$ cat src/rtl/threat_arbiter_if.sv
// -----------------------------------------------------------------------------
// threat_arbiter_if
//
// Groups every request, engine and response signal of threat_arbiter into one
// bundle. Signal names keep their i_/o_ prefixes as seen from the arbiter, so
// the arbiter's view is the 'slave' modport and the environment (requesters,
// engine, response consumer) drives the bus through the 'master' modport.
//
// Parameters:
//   BOARD_W  board snapshot width (225 cells x 2 bits)
//
// Signals:
//   i_req0_*/i_req1_*  request valid, turn and board from requesters 0 and 1
//   o_req0/1_grant     one-cycle grant pulses
//   o_eng_*            start pulse, latched turn/board and abort pulse to engine
//   i_eng_*            finish pulse and result fields from the engine
//   o_rsp_*            tagged, registered response bus
//   o_busy             arbiter is not idle
// -----------------------------------------------------------------------------
interface threat_arbiter_if #(
    parameter int BOARD_W = 450
);
    // Requesters
    logic               i_req0_valid;
    logic               i_req1_valid;
    logic               i_req0_turn;
    logic               i_req1_turn;
    logic [BOARD_W-1:0] i_req0_board;
    logic [BOARD_W-1:0] i_req1_board;
    logic               o_req0_grant;
    logic               o_req1_grant;

    // Engine
    logic               o_eng_start;
    logic               o_eng_turn;
    logic [BOARD_W-1:0] o_eng_board;
    logic               o_eng_abort;
    logic               i_eng_finish;
    logic [49:0]        i_eng_posX;
    logic [49:0]        i_eng_posY;
    logic [5:0]         i_eng_size;
    logic [1:0]         i_eng_win;

    // Response
    logic               o_rsp_valid;
    logic               o_rsp_id;
    logic [49:0]        o_rsp_posX;
    logic [49:0]        o_rsp_posY;
    logic [5:0]         o_rsp_size;
    logic [1:0]         o_rsp_win;
    logic               o_rsp_timeout;
    logic               o_busy;

    modport slave (
        input  i_req0_valid, i_req1_valid, i_req0_turn, i_req1_turn,
        input  i_req0_board, i_req1_board,
        output o_req0_grant, o_req1_grant,
        output o_eng_start, o_eng_turn, o_eng_board, o_eng_abort,
        input  i_eng_finish, i_eng_posX, i_eng_posY, i_eng_size, i_eng_win,
        output o_rsp_valid, o_rsp_id, o_rsp_posX, o_rsp_posY, o_rsp_size,
        output o_rsp_win, o_rsp_timeout, o_busy
    );

    modport master (
        output i_req0_valid, i_req1_valid, i_req0_turn, i_req1_turn,
        output i_req0_board, i_req1_board,
        input  o_req0_grant, o_req1_grant,
        input  o_eng_start, o_eng_turn, o_eng_board, o_eng_abort,
        output i_eng_finish, i_eng_posX, i_eng_posY, i_eng_size, i_eng_win,
        input  o_rsp_valid, o_rsp_id, o_rsp_posX, o_rsp_posY, o_rsp_size,
        input  o_rsp_win, o_rsp_timeout, o_busy
    );
endinterface

$ cat src/rtl/threat_arbiter.sv
// -----------------------------------------------------------------------------
// threat_arbiter
//
// Shares one threat-evaluation engine between the win-checker (requester 0)
// and the AI move search (requester 1). Requests are arbitrated round-robin,
// the winner's board and turn are latched for the engine, the engine's
// start/finish handshake is sequenced, and the result is returned on a single
// response bus tagged with the owning requester id.
//
// Sequence: IDLE -> START (grant + start pulse) -> WAIT (until finish)
//           -> RESP (response pulse) -> IDLE.
//
// Ports:
//   i_clk    clock, all logic on the rising edge
//   i_rst_n  synchronous active-low reset
//   bus      threat_arbiter_if.slave: requests, engine handshake, response
//
// Parameters:
//   BOARD_W  board width (450)
//   TO_W     timeout counter width      (only with THREAT_ARB_TIMEOUT_EN)
//   TIMEOUT  WAIT cycles before abort   (only with THREAT_ARB_TIMEOUT_EN)
//
// Optional feature macro: THREAT_ARB_TIMEOUT_EN
//   Defined   : a WAIT-cycle counter aborts a stuck engine and returns an
//               all-zero response flagged with o_rsp_timeout.
//   Undefined : WAIT lasts until finish; o_eng_abort and o_rsp_timeout are 0.
// -----------------------------------------------------------------------------
module threat_arbiter #(
    parameter int BOARD_W = 450
`ifdef THREAT_ARB_TIMEOUT_EN
    ,
    parameter int TO_W    = 12,
    parameter int TIMEOUT = 4095
`endif
) (
    input  logic              i_clk,
    input  logic              i_rst_n,
    threat_arbiter_if.slave   bus
);

    typedef enum logic [1:0] {
        ST_IDLE,
        ST_START,
        ST_WAIT,
        ST_RESP
    } state_e;

    state_e             state_q, state_d;
    logic               id_q, id_d;          // owner of the in-flight request
    logic               last_q, last_d;      // requester granted most recently
    logic               turn_q, turn_d;
    logic [BOARD_W-1:0] board_q, board_d;
    logic [49:0]        rsp_posx_q, rsp_posx_d;
    logic [49:0]        rsp_posy_q, rsp_posy_d;
    logic [5:0]         rsp_size_q, rsp_size_d;
    logic [1:0]         rsp_win_q, rsp_win_d;
    logic               win_id;
    logic               any_req;

`ifdef THREAT_ARB_TIMEOUT_EN
    logic [TO_W-1:0]    cnt_q, cnt_d;
    logic               rsp_to_q, rsp_to_d;
    logic               abort_c;
`endif

    // Round-robin pick: a lone request always wins; on a tie the requester
    // that was not granted last wins.
    assign any_req = bus.i_req0_valid | bus.i_req1_valid;
    assign win_id  = bus.i_req1_valid & (~bus.i_req0_valid | ~last_q);

    // -------------------------------------------------------------------------
    // Next-state and datapath
    // -------------------------------------------------------------------------
    always_comb begin
        // NOTE: every signal written here gets a default first so that no
        // path through the case statement leaves it unassigned (no latches).
        state_d    = state_q;
        id_d       = id_q;
        last_d     = last_q;
        turn_d     = turn_q;
        board_d    = board_q;
        rsp_posx_d = rsp_posx_q;
        rsp_posy_d = rsp_posy_q;
        rsp_size_d = rsp_size_q;
        rsp_win_d  = rsp_win_q;
`ifdef THREAT_ARB_TIMEOUT_EN
        cnt_d      = cnt_q;
        rsp_to_d   = rsp_to_q;
        abort_c    = 1'b0;
`endif

        unique case (state_q)
            ST_IDLE: begin
                if (any_req) begin
                    id_d    = win_id;
                    last_d  = win_id;
                    turn_d  = win_id ? bus.i_req1_turn  : bus.i_req0_turn;
                    board_d = win_id ? bus.i_req1_board : bus.i_req0_board;
                    state_d = ST_START;
                end
            end

            ST_START: begin
`ifdef THREAT_ARB_TIMEOUT_EN
                cnt_d   = '0;
`endif
                state_d = ST_WAIT;
            end

            ST_WAIT: begin
                // Finish takes priority over a timeout landing in the same cycle.
                if (bus.i_eng_finish) begin
                    rsp_posx_d = bus.i_eng_posX;
                    rsp_posy_d = bus.i_eng_posY;
                    rsp_size_d = bus.i_eng_size;
                    rsp_win_d  = bus.i_eng_win;
`ifdef THREAT_ARB_TIMEOUT_EN
                    rsp_to_d   = 1'b0;
`endif
                    state_d    = ST_RESP;
                end
`ifdef THREAT_ARB_TIMEOUT_EN
                else if (cnt_q == TO_W'(TIMEOUT)) begin
                    abort_c    = 1'b1;
                    rsp_posx_d = '0;
                    rsp_posy_d = '0;
                    rsp_size_d = '0;
                    rsp_win_d  = '0;
                    rsp_to_d   = 1'b1;
                    state_d    = ST_RESP;
                end else begin
                    cnt_d = cnt_q + TO_W'(1);
                end
`endif
            end

            ST_RESP: begin
                state_d = ST_IDLE;
            end

            default: begin
                state_d = ST_IDLE;
            end
        endcase
    end

    // -------------------------------------------------------------------------
    // State registers
    // -------------------------------------------------------------------------
    always_ff @(posedge i_clk) begin
        // NOTE: sequential state uses non-blocking assignments so all registers
        // update together from the values sampled at the same clock edge.
        if (!i_rst_n) begin
            state_q    <= ST_IDLE;
            id_q       <= 1'b0;
            last_q     <= 1'b1;   // requester 0 wins the first tie
            turn_q     <= 1'b0;
            board_q    <= '0;
            rsp_posx_q <= '0;
            rsp_posy_q <= '0;
            rsp_size_q <= '0;
            rsp_win_q  <= '0;
        end else begin
            state_q    <= state_d;
            id_q       <= id_d;
            last_q     <= last_d;
            turn_q     <= turn_d;
            board_q    <= board_d;
            rsp_posx_q <= rsp_posx_d;
            rsp_posy_q <= rsp_posy_d;
            rsp_size_q <= rsp_size_d;
            rsp_win_q  <= rsp_win_d;
        end
    end

`ifdef THREAT_ARB_TIMEOUT_EN
    always_ff @(posedge i_clk) begin
        if (!i_rst_n) begin
            cnt_q    <= '0;
            rsp_to_q <= 1'b0;
        end else begin
            cnt_q    <= cnt_d;
            rsp_to_q <= rsp_to_d;
        end
    end

    assign bus.o_eng_abort   = abort_c;
    assign bus.o_rsp_timeout = rsp_to_q;
`else
    assign bus.o_eng_abort   = 1'b0;
    assign bus.o_rsp_timeout = 1'b0;
`endif

    // -------------------------------------------------------------------------
    // Outputs: pulses are decoded from the registered state, so reset forces
    // them all to 0 together with the state.
    // -------------------------------------------------------------------------
    assign bus.o_req0_grant = (state_q == ST_START) & ~id_q;
    assign bus.o_req1_grant = (state_q == ST_START) &  id_q;
    assign bus.o_eng_start  = (state_q == ST_START);
    assign bus.o_eng_turn   = turn_q;
    assign bus.o_eng_board  = board_q;
    assign bus.o_rsp_valid  = (state_q == ST_RESP);
    assign bus.o_rsp_id     = id_q;
    assign bus.o_rsp_posX   = rsp_posx_q;
    assign bus.o_rsp_posY   = rsp_posy_q;
    assign bus.o_rsp_size   = rsp_size_q;
    assign bus.o_rsp_win    = rsp_win_q;
    assign bus.o_busy       = (state_q != ST_IDLE);

endmodule
$ cat src/flat_wrapper.sv
// flat-port wrapper written by rule: the top's interface ports become plain ports
module threat_arbiter_flat 
#(
    parameter int BOARD_W = 450

)
  (i_clk, i_rst_n, bus_i_req0_valid, bus_i_req1_valid, bus_i_req0_turn, bus_i_req1_turn, bus_i_req0_board, bus_i_req1_board, bus_o_req0_grant, bus_o_req1_grant, bus_o_eng_start, bus_o_eng_turn, bus_o_eng_board, bus_o_eng_abort, bus_i_eng_finish, bus_i_eng_posX, bus_i_eng_posY, bus_i_eng_size, bus_i_eng_win, bus_o_rsp_valid, bus_o_rsp_id, bus_o_rsp_posX, bus_o_rsp_posY, bus_o_rsp_size, bus_o_rsp_win, bus_o_rsp_timeout, bus_o_busy);
  threat_arbiter_if #(.BOARD_W(BOARD_W)) bus_i ();
  input  logic i_clk;
  input  logic i_rst_n;
  input wire logic [$bits(bus_i.i_req0_valid)-1:0] bus_i_req0_valid;
  input wire logic [$bits(bus_i.i_req1_valid)-1:0] bus_i_req1_valid;
  input wire logic [$bits(bus_i.i_req0_turn)-1:0] bus_i_req0_turn;
  input wire logic [$bits(bus_i.i_req1_turn)-1:0] bus_i_req1_turn;
  input wire logic [$bits(bus_i.i_req0_board)-1:0] bus_i_req0_board;
  input wire logic [$bits(bus_i.i_req1_board)-1:0] bus_i_req1_board;
  output wire logic [$bits(bus_i.o_req0_grant)-1:0] bus_o_req0_grant;
  output wire logic [$bits(bus_i.o_req1_grant)-1:0] bus_o_req1_grant;
  output wire logic [$bits(bus_i.o_eng_start)-1:0] bus_o_eng_start;
  output wire logic [$bits(bus_i.o_eng_turn)-1:0] bus_o_eng_turn;
  output wire logic [$bits(bus_i.o_eng_board)-1:0] bus_o_eng_board;
  output wire logic [$bits(bus_i.o_eng_abort)-1:0] bus_o_eng_abort;
  input wire logic [$bits(bus_i.i_eng_finish)-1:0] bus_i_eng_finish;
  input wire logic [$bits(bus_i.i_eng_posX)-1:0] bus_i_eng_posX;
  input wire logic [$bits(bus_i.i_eng_posY)-1:0] bus_i_eng_posY;
  input wire logic [$bits(bus_i.i_eng_size)-1:0] bus_i_eng_size;
  input wire logic [$bits(bus_i.i_eng_win)-1:0] bus_i_eng_win;
  output wire logic [$bits(bus_i.o_rsp_valid)-1:0] bus_o_rsp_valid;
  output wire logic [$bits(bus_i.o_rsp_id)-1:0] bus_o_rsp_id;
  output wire logic [$bits(bus_i.o_rsp_posX)-1:0] bus_o_rsp_posX;
  output wire logic [$bits(bus_i.o_rsp_posY)-1:0] bus_o_rsp_posY;
  output wire logic [$bits(bus_i.o_rsp_size)-1:0] bus_o_rsp_size;
  output wire logic [$bits(bus_i.o_rsp_win)-1:0] bus_o_rsp_win;
  output wire logic [$bits(bus_i.o_rsp_timeout)-1:0] bus_o_rsp_timeout;
  output wire logic [$bits(bus_i.o_busy)-1:0] bus_o_busy;
  assign bus_i.i_req0_valid = bus_i_req0_valid;
  assign bus_i.i_req1_valid = bus_i_req1_valid;
  assign bus_i.i_req0_turn = bus_i_req0_turn;
  assign bus_i.i_req1_turn = bus_i_req1_turn;
  assign bus_i.i_req0_board = bus_i_req0_board;
  assign bus_i.i_req1_board = bus_i_req1_board;
  assign bus_o_req0_grant = bus_i.o_req0_grant;
  assign bus_o_req1_grant = bus_i.o_req1_grant;
  assign bus_o_eng_start = bus_i.o_eng_start;
  assign bus_o_eng_turn = bus_i.o_eng_turn;
  assign bus_o_eng_board = bus_i.o_eng_board;
  assign bus_o_eng_abort = bus_i.o_eng_abort;
  assign bus_i.i_eng_finish = bus_i_eng_finish;
  assign bus_i.i_eng_posX = bus_i_eng_posX;
  assign bus_i.i_eng_posY = bus_i_eng_posY;
  assign bus_i.i_eng_size = bus_i_eng_size;
  assign bus_i.i_eng_win = bus_i_eng_win;
  assign bus_o_rsp_valid = bus_i.o_rsp_valid;
  assign bus_o_rsp_id = bus_i.o_rsp_id;
  assign bus_o_rsp_posX = bus_i.o_rsp_posX;
  assign bus_o_rsp_posY = bus_i.o_rsp_posY;
  assign bus_o_rsp_size = bus_i.o_rsp_size;
  assign bus_o_rsp_win = bus_i.o_rsp_win;
  assign bus_o_rsp_timeout = bus_i.o_rsp_timeout;
  assign bus_o_busy = bus_i.o_busy;
  threat_arbiter #(.BOARD_W(BOARD_W)) u_core (.i_clk(i_clk), .i_rst_n(i_rst_n), .bus(bus_i));
endmodule
$ cat config.mk
export PLATFORM = asap7
export DESIGN_NAME = threat_arbiter_flat
export DESIGN_NICKNAME = d
export VERILOG_FILES = /design/src/rtl/threat_arbiter_if.sv /design/src/rtl/threat_arbiter.sv /design/src/flat_wrapper.sv
export SDC_FILE = /design/constraint.sdc
export NUM_CORES = 1
export LEC_CHECK = 0
export BUFFER_PORTS_ARGS = -buffer_cell BUFx2_ASAP7_75t_R
export CAP_MARGIN = 10
export CORE_AREA = 2 2 52.7 52.9
export CORNER = TC
export DETAILED_ROUTE_END_ITERATION = 6
export DIE_AREA = 0 0 54.7 54.9
export GPL_ROUTABILITY_DRIVEN = 0
export SLEW_MARGIN = 25
export SYNTH_ARGS = -nofsm -noshare
export SYNTH_HDL_FRONTEND = slang
export SYNTH_SLANG_ARGS = --single-unit
$ cat constraint.sdc
# times in ps, capacitances in fF
create_clock -name i_clk -period 550 [get_ports i_clk]
set_input_delay 55 -clock i_clk [delete_from_list [all_inputs] [get_ports i_clk]]
set_output_delay 55 -clock i_clk [all_outputs]
set_load 2 [all_outputs]
$ cat asap7_excerpts/config.mk
# Some lines of asap7/config.mk
# A value set with ?= is a default, which the design's own settings replace.
export DONT_USE_CELLS          = *x1p*_ASAP7* *xp*_ASAP7*
export DONT_USE_CELLS          += SDF* ICG*
export IO_PLACER_H             ?= M4
export IO_PLACER_V             ?= M5
export MIN_ROUTING_LAYER       ?= M2
export MIN_CLK_ROUTING_LAYER   ?= M4
export MAX_ROUTING_LAYER       ?= M7
$ cat asap7_excerpts/tech.lef
# Some lines of asap7/lef/asap7_tech_1x_201209.lef
LAYER M1
  TYPE ROUTING ;
  DIRECTION VERTICAL ;
  PITCH 0.036 ;
  WIDTH 0.018 ;
END M1
LAYER M2
  TYPE ROUTING ;
  DIRECTION HORIZONTAL ;
  WIDTH 0.018 ;
  PITCH 0.045 0.036 ;
END M2
LAYER M3
  TYPE ROUTING ;
  DIRECTION VERTICAL ;
  PITCH 0.036 ;
  WIDTH 0.018 ;
END M3
LAYER M4
  TYPE ROUTING ;
  DIRECTION HORIZONTAL ;
  PITCH 0.048 ;
  WIDTH 0.024 ;
END M4
LAYER M5
  TYPE ROUTING ;
  DIRECTION VERTICAL ;
  PITCH 0.048 ;
  WIDTH 0.024 ;
END M5
LAYER M6
  TYPE ROUTING ;
  DIRECTION HORIZONTAL ;
  PITCH 0.064 ;
  WIDTH 0.032 ;
END M6
LAYER M7
  TYPE ROUTING ;
  DIRECTION VERTICAL ;
  PITCH 0.064 ;
  WIDTH 0.032 ;
  TYPE ROUTING ;
  DIRECTION VERTICAL ;
END M7
# Some lines of asap7/lef/asap7sc7p5t_28_R_1x_220121a.lef
SITE asap7sc7p5t
  CLASS CORE ;
  SIZE 0.054 BY 0.270 ;
END asap7sc7p5t
$ cat asap7_excerpts/setRC.tcl
# Some lines of asap7/setRC.tcl
# kohm/um and fF/um, for estimates until the routed wires are extracted.
set_layer_rc -layer M2 -resistance 4.62311E-02 -capacitance 1.84542E-01
set_layer_rc -layer M3 -resistance 3.63251E-02 -capacitance 1.53955E-01
set_layer_rc -layer M4 -resistance 2.03083E-02 -capacitance 1.89434E-01
set_layer_rc -layer M5 -resistance 1.93005E-02 -capacitance 1.71593E-01
set_layer_rc -layer M6 -resistance 1.18619E-02 -capacitance 1.76146E-01
set_layer_rc -layer M7 -resistance 1.25311E-02 -capacitance 1.47030E-01
set_wire_rc -signal -resistance 3.23151E-02 -capacitance 1.73323E-01
set_wire_rc -clock -resistance 5.13971E-02 -capacitance 1.44549E-01
$ cat asap7_excerpts/cells.lib
/* An excerpt, not the whole library; the values are those that the flow read. Cells: for some kinds
   of gate, the type with the most instances after synthesis of the first run. It also covers part
   of the worst setup path after synthesis of the first run. Delay tables are given for some arcs of
   that path, cut to the rows and columns near its slews and loads. Further tables are examples,
   with their first few index points only. Units and nominal conditions, the same in each file, are
   given once. Other cells, attributes and tables are omitted. */
/* asap7/lib/NLDM/asap7sc7p5t_INVBUF_RVT_TT_nldm_220122.lib.gz */
library (asap7sc7p5t_INVBUF_RVT_TT_nldm_211120) {
  delay_model : table_lookup;
  capacitive_load_unit (1,ff);
  leakage_power_unit : "1pW";
  time_unit : "1ps";
  voltage_unit : "1V";
  nom_temperature : 25;
  nom_voltage : 0.7;
  operating_conditions (PVT_0P7V_25C) {
    process : 1;
    temperature : 25;
    voltage : 0.7;
  }
  lu_table_template (delay_template_7x7_x1) {
    variable_1 : input_net_transition;
    variable_2 : total_output_net_capacitance;
  }
  cell (BUFx2_ASAP7_75t_R) {
    area : 0.0729;
    pin (Y) {
      direction : output;
      function : "A";
      timing () {
        related_pin : "A";
        timing_sense : positive_unate;
        timing_type : combinational;
        cell_fall (delay_template_7x7_x1) {
          index_1 ("10, 20");
          index_2 ("2.88, 5.76");
          values ( \
            "23.2247, 28.4881", \
            "26.8191, 32.0155" \
          );
        }
      }
    }
    pin (A) {
      direction : input;
      capacitance : 0.534279;
    }
  }
  cell (INVx1_ASAP7_75t_R) {
    area : 0.04374;
    leakage_power () {
      value : 51.1588;
    }
    pin (Y) {
      direction : output;
      function : "!A";
    }
    pin (A) {
      direction : input;
      capacitance : 0.619928;
    }
  }
}
/* asap7/lib/NLDM/asap7sc7p5t_OA_RVT_TT_nldm_211120.lib.gz */
library (asap7sc7p5t_OA_RVT_TT_nldm_211120) {
  cell (OA211x2_ASAP7_75t_R) {
    area : 0.11664;
    leakage_power () {
      value : 158.446;
    }
    pin (Y) {
      direction : output;
      function : "(A1 * B * C) + (A2 * B * C)";
    }
    pin (A1) {
      direction : input;
      capacitance : 0.488092;
    }
    pin (A2) {
      direction : input;
      capacitance : 0.516908;
    }
    pin (B) {
      direction : input;
      capacitance : 0.393812;
    }
    pin (C) {
      direction : input;
      capacitance : 0.404454;
    }
  }
}
/* asap7/lib/NLDM/asap7sc7p5t_SEQ_RVT_TT_nldm_220123.lib */
library (asap7sc7p5t_SEQ_RVT_TT_nldm_220123) {
  lu_table_template (delay_template_7x7) {
    variable_1 : input_net_transition;
    variable_2 : total_output_net_capacitance;
  }
  power_lut_template (passive_power_template_7x1) {
    variable_1 : input_transition_time;
  }
  cell (DFFHQNx1_ASAP7_75t_R) {
    area : 0.2916;
    leakage_power () {
      value : 229.737;
    }
    pin (QN) {
      direction : output;
      function : "IQN";
      timing () {
        related_pin : "CLK";
        timing_sense : non_unate;
        timing_type : rising_edge;
        cell_rise (delay_template_7x7) {
          index_1 ("5, 10, 20");
          index_2 ("2.88, 5.76");
          values ( \
            "59.6949, 73.0025", \
            "61.4278, 74.7336", \
            "64.6866, 77.9935" \
          );
        }
      }
    }
    pin (CLK) {
      direction : input;
      capacitance : 0.474736;
      internal_power () {
        when : "(!D * !QN)";
        fall_power (passive_power_template_7x1) {
          index_1 ("5, 10");
          values ( \
            "0.573837, 0.570405" \
          );
        }
      }
    }
    pin (D) {
      direction : input;
      capacitance : 0.558822;
    }
    ff (IQN,IQNN) {
      clocked_on : "CLK";
      next_state : "!D";
    }
  }
}
/* asap7/lib/NLDM/asap7sc7p5t_SIMPLE_RVT_TT_nldm_211120.lib.gz */
library (asap7sc7p5t_SIMPLE_RVT_TT_nldm_211120) {
  lu_table_template (delay_template_7x7_x1) {
    variable_1 : input_net_transition;
    variable_2 : total_output_net_capacitance;
  }
  cell (NAND2x1_ASAP7_75t_R) {
    area : 0.08748;
    leakage_power () {
      value : 91.2355;
    }
    pin (Y) {
      direction : output;
      function : "(!A) + (!B)";
      timing () {
        related_pin : "B";
        timing_sense : negative_unate;
        timing_type : combinational;
        cell_rise (delay_template_7x7_x1) {
          index_1 ("10, 20, 40, 80");
          index_2 ("0.72, 1.44, 2.88");
          values ( \
            "10.162, 13.1686, 19.0423", \
            "13.3084, 16.7799, 22.6515", \
            "17.7759, 22.5123, 29.8862", \
            "24.1527, 30.6965, 40.686" \
          );
        }
      }
    }
    pin (A) {
      direction : input;
      capacitance : 0.990183;
    }
    pin (B) {
      direction : input;
      capacitance : 0.990331;
    }
  }
  cell (OR3x1_ASAP7_75t_R) {
    area : 0.08748;
    pin (Y) {
      direction : output;
      function : "(A) + (B) + (C)";
      timing () {
        related_pin : "B";
        timing_sense : positive_unate;
        timing_type : combinational;
        cell_fall (delay_template_7x7_x1) {
          index_1 ("20, 40, 80");
          index_2 ("0.72, 1.44, 2.88");
          values ( \
            "30.9661, 34.5532, 40.4876", \
            "35.4464, 39.0772, 45.0603", \
            "42.1911, 46.0072, 52.2006" \
          );
        }
      }
    }
    pin (A) {
      direction : input;
      capacitance : 0.591509;
    }
    pin (B) {
      direction : input;
      capacitance : 0.553062;
    }
    pin (C) {
      direction : input;
      capacitance : 0.553348;
    }
  }
}
# --- Yosys cells after proc, flatten, opt, wreduce, memory -nomap -nowiden ---
# Cells that the tools add are included.
totals:
  ff_bits: 563
  input_bits: 1015
  output_inout_bits: 567
  word_cells: 32
op_classes:
  n_eq_ne: 5
  muxes: 5
  bitwise_logic: 8
  n_reduce_logical: 5
op_table:
  columns: ["cell", "count"]
  rows:
  - ["$mux W450", 1]
  - ["$pmux W2 S4", 1]
  - ["$reduce_and A2 Y1", 3]
  - ["$eq A2 B2 Y1 const B", 2]
  - ["$mux W2", 2]
  - ["$and A1 B1 Y1", 3]
  - ["$not A1 Y1", 3]
  - ["$eq A2 B1 Y1 const B", 1]
  - ["$logic_not A2 Y1", 1]
  - ["$ne A2 B1 Y1 const B", 1]
  - ["$ne A2 B2 Y1 const B", 1]
  - ["$or A1 B1 Y1", 2]
  - ["$reduce_bool A2 Y1", 1]
  - ["$mux W1", 1]

# --- Depth between registers and ports, before layout ---
# Gate-level depths: netlist of the first run.
logic_depth:
  depth_word: 4
  depth_mapped: 8

# --- Least setup slack after synthesis of the first run ---
# No wires, ideal clock.
synth_path:
  path_type: "register to register"
  startpoint: "reg u_core.state_q[0]"
  endpoint: "reg u_core.rsp_posx_q[39] (netlist: u_core.bus.o_rsp_posX[39])"
  setup_time_ps: 20.1
  arrival_time_ps: 245.7
  setup_slack_ps: 284.2
  stages_incl_launch_ff: 8
  path_buffers: 3
  period_less_slack_ps: 265.8
  cell_sequence: "DFFHQNx1 > INVx1 > OR3x1 > BUFx3 > BUFx2 > BUFx3 > NAND2x1 > OA211x2"
synth_via:
  elab_chain_cells: 2
synth_lines:
  columns: ["element", "line_no", "text"]
  rows:
  - ["start, declared", "threat_arbiter.sv:48", "state_e state_q, state_d;"]
  - ["start signal, assigned", "threat_arbiter.sv:164", "state_q <= state_d;"]
  - ["$eq A2 B2 Y1", "threat_arbiter.sv:92", "unique case (state_q)"]
  - ["$reduce_and A2 Y1 (no line)", null, null]
  - ["end signal, assigned", "threat_arbiter.sv:169", "rsp_posx_q <= rsp_posx_d;"]
  - ["end, declared", "threat_arbiter.sv:53", "logic [49:0] rsp_posx_q, rsp_posx_d;"]
# Every way passes these cells.
# A chain may end at the register's enable or synchronous reset.

# --- Final worst setup path of the first run ---
layout_path:
  startpoint: "reg u_core.state_q[1]"
  endpoint: "reg u_core.board_q[45] (netlist: u_core.bus.o_eng_board[45])"
layout_via:
  elab_chain_cells: 2
layout_lines:
  columns: ["element", "line_no", "text"]
  rows:
  - ["$logic_not A2 Y1", "threat_arbiter.sv:92", null]
  - ["$reduce_and A2 Y1 (no line)", null, null]
  - ["end signal, assigned", "threat_arbiter.sv:168", "board_q <= board_d;"]
  - ["end, declared", "threat_arbiter.sv:52", "logic [BOARD_W-1:0] board_q, board_d;"]
# Every way passes these cells.

# --- Use of the excerpt's cells after synthesis of the first run ---
synth_cell_usage:
  columns: ["cell", "count", "total_area_um2"]
  rows:
  - ["INVx1", 567, 24.801]
  - ["DFFHQNx1", 563, 164.171]
  - ["OA211x2", 559, 65.202]
  - ["NAND2x1", 559, 48.901]
  - ["BUFx2", 218, 15.892]
  - ["OR3x1", 1, 0.087]
  - ["other types (13)", 989, 87.976]
  - ["total", 3456, 407.030]

# --- Slew, load and delay along the worst setup path after synthesis of the first run ---
# No wires, ideal clock.
synth_path_start:
  path_type: "register to register"
  launch_clk_at_ps: 0.0
synth_arcs:
  columns: ["cell", "arc", "edge_in_out", "in_slew_ps", "load_fF", "arc_delay_ps", "out_arrival_ps"]
  rows:
  - ["DFFHQNx1", "CLK -> QN", "rise -> rise", 0.0, 4.15, 63.9, 63.9]
  - ["INVx1", "A -> Y", "rise -> fall", 47.6, 2.16, 22.6, 86.4]
  - ["OR3x1", "B -> Y", "fall -> fall", 25.2, 0.63, 31.7, 118.1]
  - ["BUFx3", "A -> Y", "fall -> fall", 11.5, 4.81, 23.6, 141.7]
  - ["BUFx2", "A -> Y", "fall -> fall", 15.4, 5.72, 30.3, 172.1]
  - ["BUFx3", "A -> Y", "fall -> fall", 23.6, 9.90, 33.8, 205.9]
  - ["NAND2x1", "B -> Y", "fall -> rise", 26.6, 0.39, 13.0, 218.9]
  - ["OA211x2", "B -> Y", "rise -> rise", 14.8, 0.56, 26.8, 245.7]
synth_capture:
  arrival_time_ps: 245.7
  required_time_ps: 529.9
  setup_slack_ps: 284.2

==> flow_summary_export.csv, run 1 <==
group,metric,value,unit
run_status,status,"finished, final reports clean",
timing,drv_slew,0,
timing,fin_setup_tns,0,ps
setup_path,crit_arrival,519,ps
finish,nets,6970,
grt,grt_usage,0.108,
pwr,switching_power,1.42,mW
cts,cts_tree,"built",
pwr,ir_drop,0.00259,V
drt,via_per_inst,6.91,
floorplanning,rows,187,
cts,numCtsBuffers,36,
drt,dr.pass1.iters,5,
grt,overflow,0,
timing,setup_viol,0,
timing,whs,10.9,ps
setup_path,cp_max_fo,64,
yosys,netlist_area,407,sq um
timing,rsz0062_at_grt,"false",
timing,max_slew.worst_pin.slew,228,ps
cts,clkSlewWorstSetupHoldPaths,17,ps
yosys,ys_ff_latch,563,
floorplanning,die_area,0.00300,sq mm
finish,n_antenna_cell,0,
finish,syn_to_final_growth,53.5,%
drt,wl_per_cell,4.35,um
pwr,p_leak,558,nW
grt,grt_pass1_wl,35900,um
drt,drc,0,
timing,slew_headroom,0.286,
floorplanning,core_area,0.00255,sq mm
pwr,intPower,3.02,mW
yosys,ys_seq_area_frac,0.403,
finish,final_common_cell,"BUFx2",
yosys,yosysWarnings,1,
cts,ctsLongestPathBuffers,3,
floorplanning,chipWidth,54.7,um
setup_path,path_cells,"AND2x4 -> OAI21x1 -> BUFx3 -> BUFx10 -> AO21x1 -> OA211x2 -> BUFx2",
setup_path,start_kind,"flip-flop",
setup_path,worst_path_max_delay_cell,"DFFHQNx1",
cts,cts.root.buffer_cell,"BUFx16f",
timing,hold_viol_final,0,
pwr,switching_share,0.320,
setup_path,worst-setup-path-type,"flip-flop to flip-flop",
setup_path,cp_slowest_stage_delay,81,ps
flow_run,max_cap_violations,0,
place,hpwl,24300,um
finish,instances_no_fill,6545,
timing,fin_crit_sh,0.789,
finish,drive_gt1_frac,0.640,
timing,skew,20.4,ps
setup_path,cp.required,635,ps
drt,routed_wirelength,28500,um
cts,h-tree-depth,2,
setup_path,critPathBufInv,3,
finish,n_fill_cell,11200,
pwr,p_seq_frac,0.356,
yosys,synth.avg_cell_area,0.118,sq um
pwr,power.share.clock,0.283,
setup_path,crit_family,"compound AO/OA/AOI/OAI gates",
timing,max_freq,2.30,GHz
grt,grt_pass1_vias,41200,
yosys,postSynthCellCount,3456,
cts,clock_latency,102,ps
drt,ant_nets,0,
drt,vias,45200,
pwr,p_per_area,7100,mW/mm^2
finish,final_cell_mix,"BUFx2 (2674), INVx1 (567), DFFHQNx1 (563), NAND2x1 (559), OA211x2 (559)",
setup_path,critPathCaptureType,"flip-flop",
finish,fin_util,0.245,
yosys,yosysUniqueCellTypes,19,
cts,post-cts-setup-buffers,0,
place,dp.cells,5386,
worst_hold_path,hp-class,"input port to flip-flop",
grt,grt_max_degree,147,
floorplanning,io_pins,1582,
floorplanning,start_util,0.159,
timing,period_needed,434,ps
drt,dr.first_iter.drc_count,1145,
pwr,power_frac_comb,0.361,
cts,cts.sinks,563,
place,place.port_buffers,1579,
floorplanning,die_height,54.9,um
[worst min-delay path, cell delays in order]
cell and delay, ps:
BUFx2 15, BUFx2 17, OA211x2 30
[kinds of logic after synthesis]
| logic type | after synthesis | synth area share |
|---|---|---|
| AO/OA/AOI/OAI | 1018 | 0.259 |
| buffers and inverters | 855 | 0.118 |
| flip-flops | 563 | 0.403 |
| other | 1 | 0.000107 |
| AND/OR/NAND/NOR | 1019 | 0.219 |
[routing by layer]
metal  vias to the layer above  GRT usage  wire (um)
M6                          32    0.00516        151
M2                       23400      0.195       8570
M4                        1179     0.0976       5750
M1                       16100          -          -
M5                          62     0.0656       3000
M7                           -    0.00593        198
M3                        4487      0.177      10800
[stage by stage]
| step | power [mW] | instance area (sq um) | setup slack, ps |
|---|---|---|---|
| after floorplan | 2.47 | 407 | 284 |
| after global placement | 2.99 | 524 | 175 |
| after detailed placement | 3.00 | 524 | 167 |
| after CTS | 4.43 | 624 | 127 |
| after global routing | 4.55 | 625 | 112 |
| final | 4.44 | 625 | 116 |
[final cells by class]
type                       count  area, sq um  area share
timing repair buffer        2748          204       0.327
multi-input combinational   2037          195       0.312
sequential                   563          164       0.263
inverter                     567         24.8      0.0397
clock buffer                  55         18.2      0.0291
tap                          563         16.4      0.0263
clock inverter                10         2.27     0.00364
tie                            2       0.0875    0.000140
[synth_stat cells]
library cell | instances | area, sq um
AND2x2 | 454 | 39.7
AND2x4 | 1 | 0.146
AND3x1 | 3 | 0.262
AO21x1 | 452 | 39.5
AO221x1 | 1 | 0.146
AO32x1 | 1 | 0.117
BUFx2 | 218 | 15.9
BUFx3 | 33 | 2.89
BUFx4f | 31 | 3.62
BUFx6f | 6 | 0.875
DFFHQNx1 | 563 | 164
INVx1 | 567 | 24.8
NAND2x1 | 559 | 48.9
NOR2x1 | 1 | 0.0875
OA211x2 | 559 | 65.2
OA21x2 | 3 | 0.306
OAI21x1 | 2 | 0.233
OR3x1 | 1 | 0.0875
TIELOx1 | 1 | 0.0437
[state kept, by name, indices dropped and copies added (netlist names)]
name / flops
u_core.bus.o_rsp_size: 6
u_core.state_q: 2
u_core.last_q: 1
u_core.bus.o_rsp_id: 1
u_core.bus.o_eng_board: 450
u_core.bus.o_rsp_posX: 50
u_core.bus.o_rsp_posY: 50
u_core.bus.o_eng_turn: 1
u_core.bus.o_rsp_win: 2
[power groups by stage]
stage | clock (mW) | combinational, mW | sequential [mW]
after CTS | 1.25 | 1.60 | 1.58
after floorplan | 0 | 0.880 | 1.59
after detailed placement | 0 | 1.38 | 1.62
after global placement | 0 | 1.38 | 1.62
final | 1.26 | 1.60 | 1.58
after global routing | 1.29 | 1.67 | 1.59
[what timing repair did]
item	in CTS	in global routing
gates resized for setup	0	0
endpoints found under the hold margin	522	0
hold buffers	1091	0
[final timing paths]
| check | startpoint | cells after the start | endpoint | slack, ps |
|---|---|---|---|---|
| max reg2reg | u_core.state_q[1]$_SDFFE_PN0P_ | 7 | u_core.bus.o_eng_board[45]$_SDFFE_PN0P_ | 116 |
| min | bus_i_eng_posX[29] | 3 | u_core.bus.o_rsp_posX[29]$_SDFFE_PN0P_ | 11 |
| min reg2reg | u_core.state_q[0]$_SDFFE_PN0P_ | 1 | u_core.state_q[0]$_SDFFE_PN0P_ | 76 |
| max | u_core.state_q[1]$_SDFFE_PN0P_ | 7 | u_core.bus.o_eng_board[45]$_SDFFE_PN0P_ | 116 |
Power figures use the tool's default switching activity.
==> inputs of run 2 (changes only) <==
--- a/config.mk
+++ b/config.mk
@@ -7,10 +7,10 @@
 export LEC_CHECK = 0
 export BUFFER_PORTS_ARGS = -buffer_cell BUFx2_ASAP7_75t_R
 export CAP_MARGIN = 10
-export CORE_AREA = 2 2 52.7 52.9
+export CORE_AREA = 2 2 52.4 52.6
 export CORNER = TC
 export DETAILED_ROUTE_END_ITERATION = 6
-export DIE_AREA = 0 0 54.7 54.9
+export DIE_AREA = 0 0 54.4 54.6
 export GPL_ROUTABILITY_DRIVEN = 0
 export SLEW_MARGIN = 25
 export SYNTH_ARGS = -nofsm -noshare
==> constraint.sdc (replaced) <==
# times in ps, capacitances in fF
create_clock -name i_clk -period 360 [get_ports i_clk]
set_input_delay 36 -clock i_clk [delete_from_list [all_inputs] [get_ports i_clk]]
set_output_delay 36 -clock i_clk [all_outputs]
set_load 2 [all_outputs]
==> flow_summary_export.csv, run 2 (synthesis results as in run 1) <==
group,metric,value,unit
pwr,intPower,4.72,mW
finish,final_cell_mix,"BUFx2 (3204), INVx1 (567), DFFHQNx1 (563), NAND2x1 (559), OA211x2 (559)",
finish,nets,7513,
floorplanning,chipWidth,54.4,um
finish,drive_gt1_frac,0.670,
setup_path,worst-setup-path-type,"flip-flop to flip-flop",
finish,syn_to_final_growth,63.5,%
finish,largest_reg_flops,450,
timing,slew_headroom,0.303,
run_status,violations,"negative hold slack",
grt,grt_pass1_vias,40700,
pwr,power_frac_comb,0.374,
place,dp_slack,50.5,ps
drt,via_per_inst,6.77,
floorplanning,io_pins,1582,
timing,skew,12.7,ps
timing,setup_viol,0,
pwr,switching_share,0.322,
floorplanning,rows,186,
cts,clock_latency,98,ps
finish,fin_util,0.263,
drt,vias,48000,
timing,fin_setup_tns,0,ps
pwr,power.total,6.97,mW
timing,whs,-1.74,ps
worst_hold_path,hp-class,"input port to flip-flop",
cts,cts.root.buffer_cell,"BUFx16f",
drt,dr.pass1.iters,5,
cts,cts_resized,0,
timing,period_needed,345,ps
pwr,switching_power,2.25,mW
grt,grt_max_degree,91,
timing,rsz0062_at_grt,"false",
run_status,status,"finished, violations left",
place,hpwl,24300,um
setup_path,crit_arrival,440,ps
grt,grt_usage,0.109,
timing,hold_viol_final,1,
pwr,p_seq_frac,0.346,
timing,max_slew.worst_pin.slew,223,ps
timing,setup_ws,15.1,ps
floorplanning,die_area,0.00297,sq mm
cts,ctsLongestPathBuffers,3,
place,place.port_buffers,1579,
finish,n_antenna_cell,0,
pwr,p_per_area,10500,mW/mm^2
drt,ant_nets,0,
cts,numCtsBuffers,36,
pwr,p_leak,603,nW
finish,final_common_cell,"BUFx2",
cts,clkSlewWorstSetupHoldPaths,18,ps
grt,grt_pass1_wl,35900,um
timing,drv_slew,0,
floorplanning,die_height,54.6,um
timing,fin_crit_sh,0.958,
pwr,ir_drop,0.00459,V
place,dpl_cell_area,526,sq um
cts,h-tree-depth,2,
floorplanning,core_area,0.00253,sq mm
grt,overflow,0,
setup_path,cp.required,455,ps
setup_path,start_kind,"flip-flop",
setup_path,cp_max_fo,90,
cts,cts.sinks,563,
drt,wl_per_cell,4.09,um
timing,max_freq,2.90,GHz
drt,drc,0,
drt,routed_wirelength,29000,um
setup_path,critPathCaptureType,"flip-flop",
flow_run,max_cap_violations,0,
drt,dr.first_iter.drc_count,1171,
pwr,power.share.clock,0.280,
cts,cts_tree,"built",
finish,fin_area,666,sq um
floorplanning,start_util,0.161,
==> run 2: worst paths after layout <==
path	from	end	slack, ps	depth (start not counted)
worst max-delay path	u_core.state_q[0]$_SDFFE_PN0P_	u_core.bus.o_eng_board[398]$_SDFFE_PN0P_	15	8
worst min-delay path	bus_i_req1_board[339]	u_core.bus.o_eng_board[339]$_SDFFE_PN0P_	-2	3
worst max register to register	u_core.state_q[0]$_SDFFE_PN0P_	u_core.bus.o_eng_board[398]$_SDFFE_PN0P_	15	8
worst min register to register	u_core.last_q$_SDFFE_PN1P_	u_core.last_q$_SDFFE_PN1P_	80	2
==> run 2: repair_timing <==
item / in CTS / in global routing
setup endpoints to repair: 0 / 11
endpoints found under the hold margin: 560 / 261
setup buffers: 0 / 1
hold buffers: 1095 / 526
==> run 2: area by class of cell <==
class                           count  area (sq um)
Fill cell                       10900          1860
Timing Repair Buffer             3291           244
Multi-Input combinational cell   2037           195
Sequential cell                   563           164
Inverter                          567          24.8
Clock buffer                       52          18.0
Tap cell                          560          16.3
Clock inverter                     14          3.09
Tie cell                            2        0.0875
==> run 2: worst max-delay path, stage by stage (launching register included) <==
cell	delay (ps)
DFFHQNx1	61
AND2x4	27
OAI21x1	16
BUFx6f	26
BUFx10	40
AO21x1	44
BUFx2	19
OA211x2	30
BUFx2	21
==> run 2: power groups by stage <==
stage / clock, mW / combinational (mW) / sequential, mW
final: 1.95 / 2.60 / 2.41
after global routing: 2.01 / 2.72 / 2.42
after CTS: 1.95 / 2.43 / 2.41
after detailed placement: 0 / 2.13 / 2.46
after global placement: 0 / 2.12 / 2.46
after floorplan: 0 / 1.34 / 2.43
==> run 2: per-stage QoR <==
step,hold WS [ps],cells
after floorplan,55.4,3457
after global placement,70.4,5398
after detailed placement,71.3,5398
after CTS,-27.3,6559
after global routing,-2.87,7086
final,-1.74,7086
==> run 2: layer usage <==
layer | wire length (um) | vias up | track usage
M6 | 33 | 16 | 0.00226
M5 | 3100 | 28 | 0.0702
M7 | 29 | - | 0.000538
M3 | 11500 | 4766 | 0.184
M2 | 8500 | 24800 | 0.190
M4 | 5830 | 1157 | 0.102
M1 | - | 17200 | -
==> inputs of run 3 (changes only) <==
--- a/config.mk
+++ b/config.mk
@@ -7,10 +7,10 @@
 export LEC_CHECK = 0
 export BUFFER_PORTS_ARGS = -buffer_cell BUFx2_ASAP7_75t_R
 export CAP_MARGIN = 10
-export CORE_AREA = 2 2 52.4 52.6
+export CORE_AREA = 2 2 52.7 52.9
 export CORNER = TC
 export DETAILED_ROUTE_END_ITERATION = 6
-export DIE_AREA = 0 0 54.4 54.6
+export DIE_AREA = 0 0 54.7 54.9
 export GPL_ROUTABILITY_DRIVEN = 0
 export SLEW_MARGIN = 25
 export SYNTH_ARGS = -nofsm -noshare
==> constraint.sdc (replaced) <==
# times in ps, capacitances in fF
create_clock -name i_clk -period 420 [get_ports i_clk]
set_input_delay 42 -clock i_clk [delete_from_list [all_inputs] [get_ports i_clk]]
set_output_delay 42 -clock i_clk [all_outputs]
set_load 2 [all_outputs]
==> flow_summary_export.csv, run 3 (synthesis results as in run 1) <==
group,metric,value,unit
run_status,status,"finished, final reports clean",
setup_path,path_cells,"AND2x4 -> OAI21x1 -> BUFx6f -> BUFx6f -> BUFx6f -> AO21x1 -> BUFx2 -> OA211x2 -> BUFx2",
setup_path,worst_r2r_path_depth,9,
pwr,ir_drop,0.00393,V
setup_path,rr_startpoint,"u_core.state_q[1]$_SDFFE_PN0P_",
cts,clkSlewWorstSetupHoldPaths,17,ps
timing,slew_headroom,0.214,
pwr,switching_power,1.94,mW
timing,fin_setup_tns,0,ps
setup_path,worst_path_max_delay_cell,"DFFHQNx1",
timing,fin_crit_sh,0.905,
cts,post-cts-setup-buffers,0,
cts,ctsLongestPathBuffers,3,
grt,grt.m4_usage,0.102,
place,place.port_buffers,1579,
drt,vias,47700,
pwr,intPower,4.08,mW
grt,overflow,0,
timing,drv_slew,0,
timing,max_slew.worst_pin.slew,251,ps
setup_path,cp_slowest_stage_delay,81,ps
timing,max_freq,2.63,GHz
cts,h-tree-depth,2,
setup_path,crit_family,"buffers and inverters",
floorplanning,core_area,0.00255,sq mm
setup_path,cp.depth,9,
grt,grt_usage,0.108,
finish,n_antenna_cell,0,
setup_path,cp.required,511,ps
finish,multi_input_area,195,sq um
pwr,power.share.clock,0.288,
floorplanning,io_pins,1582,
floorplanning,die_area,0.00300,sq mm
drt,dr.pass1.iters,5,
floorplanning,die_height,54.9,um
grt,grt_pass1_wl,35900,um
place,dpl_cell_area,525,sq um
setup_path,critPathBufInv,5,
pwr,power_frac_comb,0.368,
finish,fin_area,661,sq um
worst_hold_path,hp-class,"input port to flip-flop",
flow_run,max_cap_violations,0,
cts,cts.root.buffer_cell,"BUFx16f",
floorplanning,rows,187,
setup_path,worst_path_most_repeated_cell,"BUFx6f",
finish,seqCellArea,164,sq um
worst_hold_path,hold_path_depth,3,
setup_path,crit_arrival,471,ps
grt,grt_busiest_layer,"M2",
setup_path,start_kind,"flip-flop",
pwr,p_leak,597,nW
finish,final_common_cell,"BUFx2",
floorplanning,start_util,0.159,
timing,period_needed,380,ps
timing,hold_viol_final,0,
setup_path,cp_max_fo,60,
grt,m2_usage,0.195,
drt,routed_wirelength,28900,um
cts,cts_tree,"built",
drt,dr.first_iter.drc_count,1260,
finish,nets,7429,
cts,cts_resized,0,
finish,syn_to_final_growth,62.4,%
setup_path,worst-setup-path-type,"flip-flop to flip-flop",
setup_path,r2r_slack,40,ps
drt,drc,0,
drt,wl_per_cell,4.12,um
grt,grt_pass1_vias,40900,
timing,setup_viol,0,
drt,via_per_inst,6.81,
finish,n_fill_cell,11200,
setup_path,critPathCaptureType,"flip-flop",
setup_path,critPathLaunch,"u_core.state_q[1]$_SDFFE_PN0P_",
finish,drive_gt1_frac,0.666,
worst_hold_path,min_from,"bus_i_req1_board[335]",
pwr,switching_share,0.322,
floorplanning,chipWidth,54.7,um
cts,cts.sinks,563,
grt,grt_use_m3,0.177,
drt,ant_nets,0,
timing,skew,11.4,ps
grt,grt_max_degree,122,
finish,largest_reg_flops,450,
place,hpwl,24300,um
cts,clock_latency,96,ps
timing,rsz0062_at_grt,"false",
pwr,p_per_area,9110,mW/mm^2
cts,numCtsBuffers,37,
pwr,p_seq_frac,0.344,
finish,final_cell_mix,"BUFx2 (3133), INVx1 (567), DFFHQNx1 (563), NAND2x1 (559), OA211x2 (559)",
[run 3: cell types whose count changed in the layout (fill, tap and decap cells not counted), sizes merged]
cell     before   now
BUF        3343  3258
CKINVDC       5     7
[run 3: through the flow]
stage	power, mW	instances	hold WS [ps]	setup WS, ps	utilization
floorplan	3.23	3457	61.4	154	-
global placement	3.92	5385	69.4	92.7	0.205
detailed placement	3.93	5386	72.2	86.9	0.206
CTS	5.87	6548	-31.4	71.6	0.246
global route	6.17	7006	0.101	37.5	0.259
finish	6.02	7006	2.41	39.9	0.259
[run 3: path summary, 6_finish.rpt]
check / endpoint
worst max-delay path: u_core.bus.o_eng_board[413]$_SDFFE_PN0P_
worst min-delay path: u_core.bus.o_eng_board[335]$_SDFFE_PN0P_
worst max register to register: u_core.bus.o_eng_board[413]$_SDFFE_PN0P_
worst min register to register: u_core.state_q[0]$_SDFFE_PN0P_
[run 3: area by class of cell]
type                    count  share of cell area
clock buffers              52              0.0281
clock inverters            16             0.00591
inverters                 567              0.0375
multi-input cells        2037               0.295
flip-flops and latches    563               0.248
well taps                 563              0.0248
tie cells                   2            0.000132
repair buffers           3206               0.361
[run 3: metal layers]
layer  wire length [um]  vias to the layer above
M2                 8790                    24800
M7                   13                        -
M6                   11                        8
M1                    -                    17000
M4                 5820                     1172
M5                 3050                       24
M3                11200                     4637
[run 3: worst min-delay path: stages]
cell	delay, ps
BUFx2	19
AO21x1	20
OA211x2	30
[run 3: what timing repair did]
| action | in CTS | in global routing |
|---|---|---|
| setup endpoints to repair | 0 | 0 |
| hold buffers | 1094 | 457 |
| endpoints found under the hold margin | 561 | 256 |
[run 3: power groups by stage]
stage | combinational (mW) | sequential [mW] | clock (mW)
2_1_floorplan | 1.15 | 2.08 | 0
3_3_place_gp | 1.81 | 2.11 | 0
3_5_place_dp | 1.82 | 2.11 | 0
4_1_cts | 2.08 | 2.07 | 1.73
5_1_grt | 2.31 | 2.08 | 1.79
6_report | 2.22 | 2.07 | 1.74
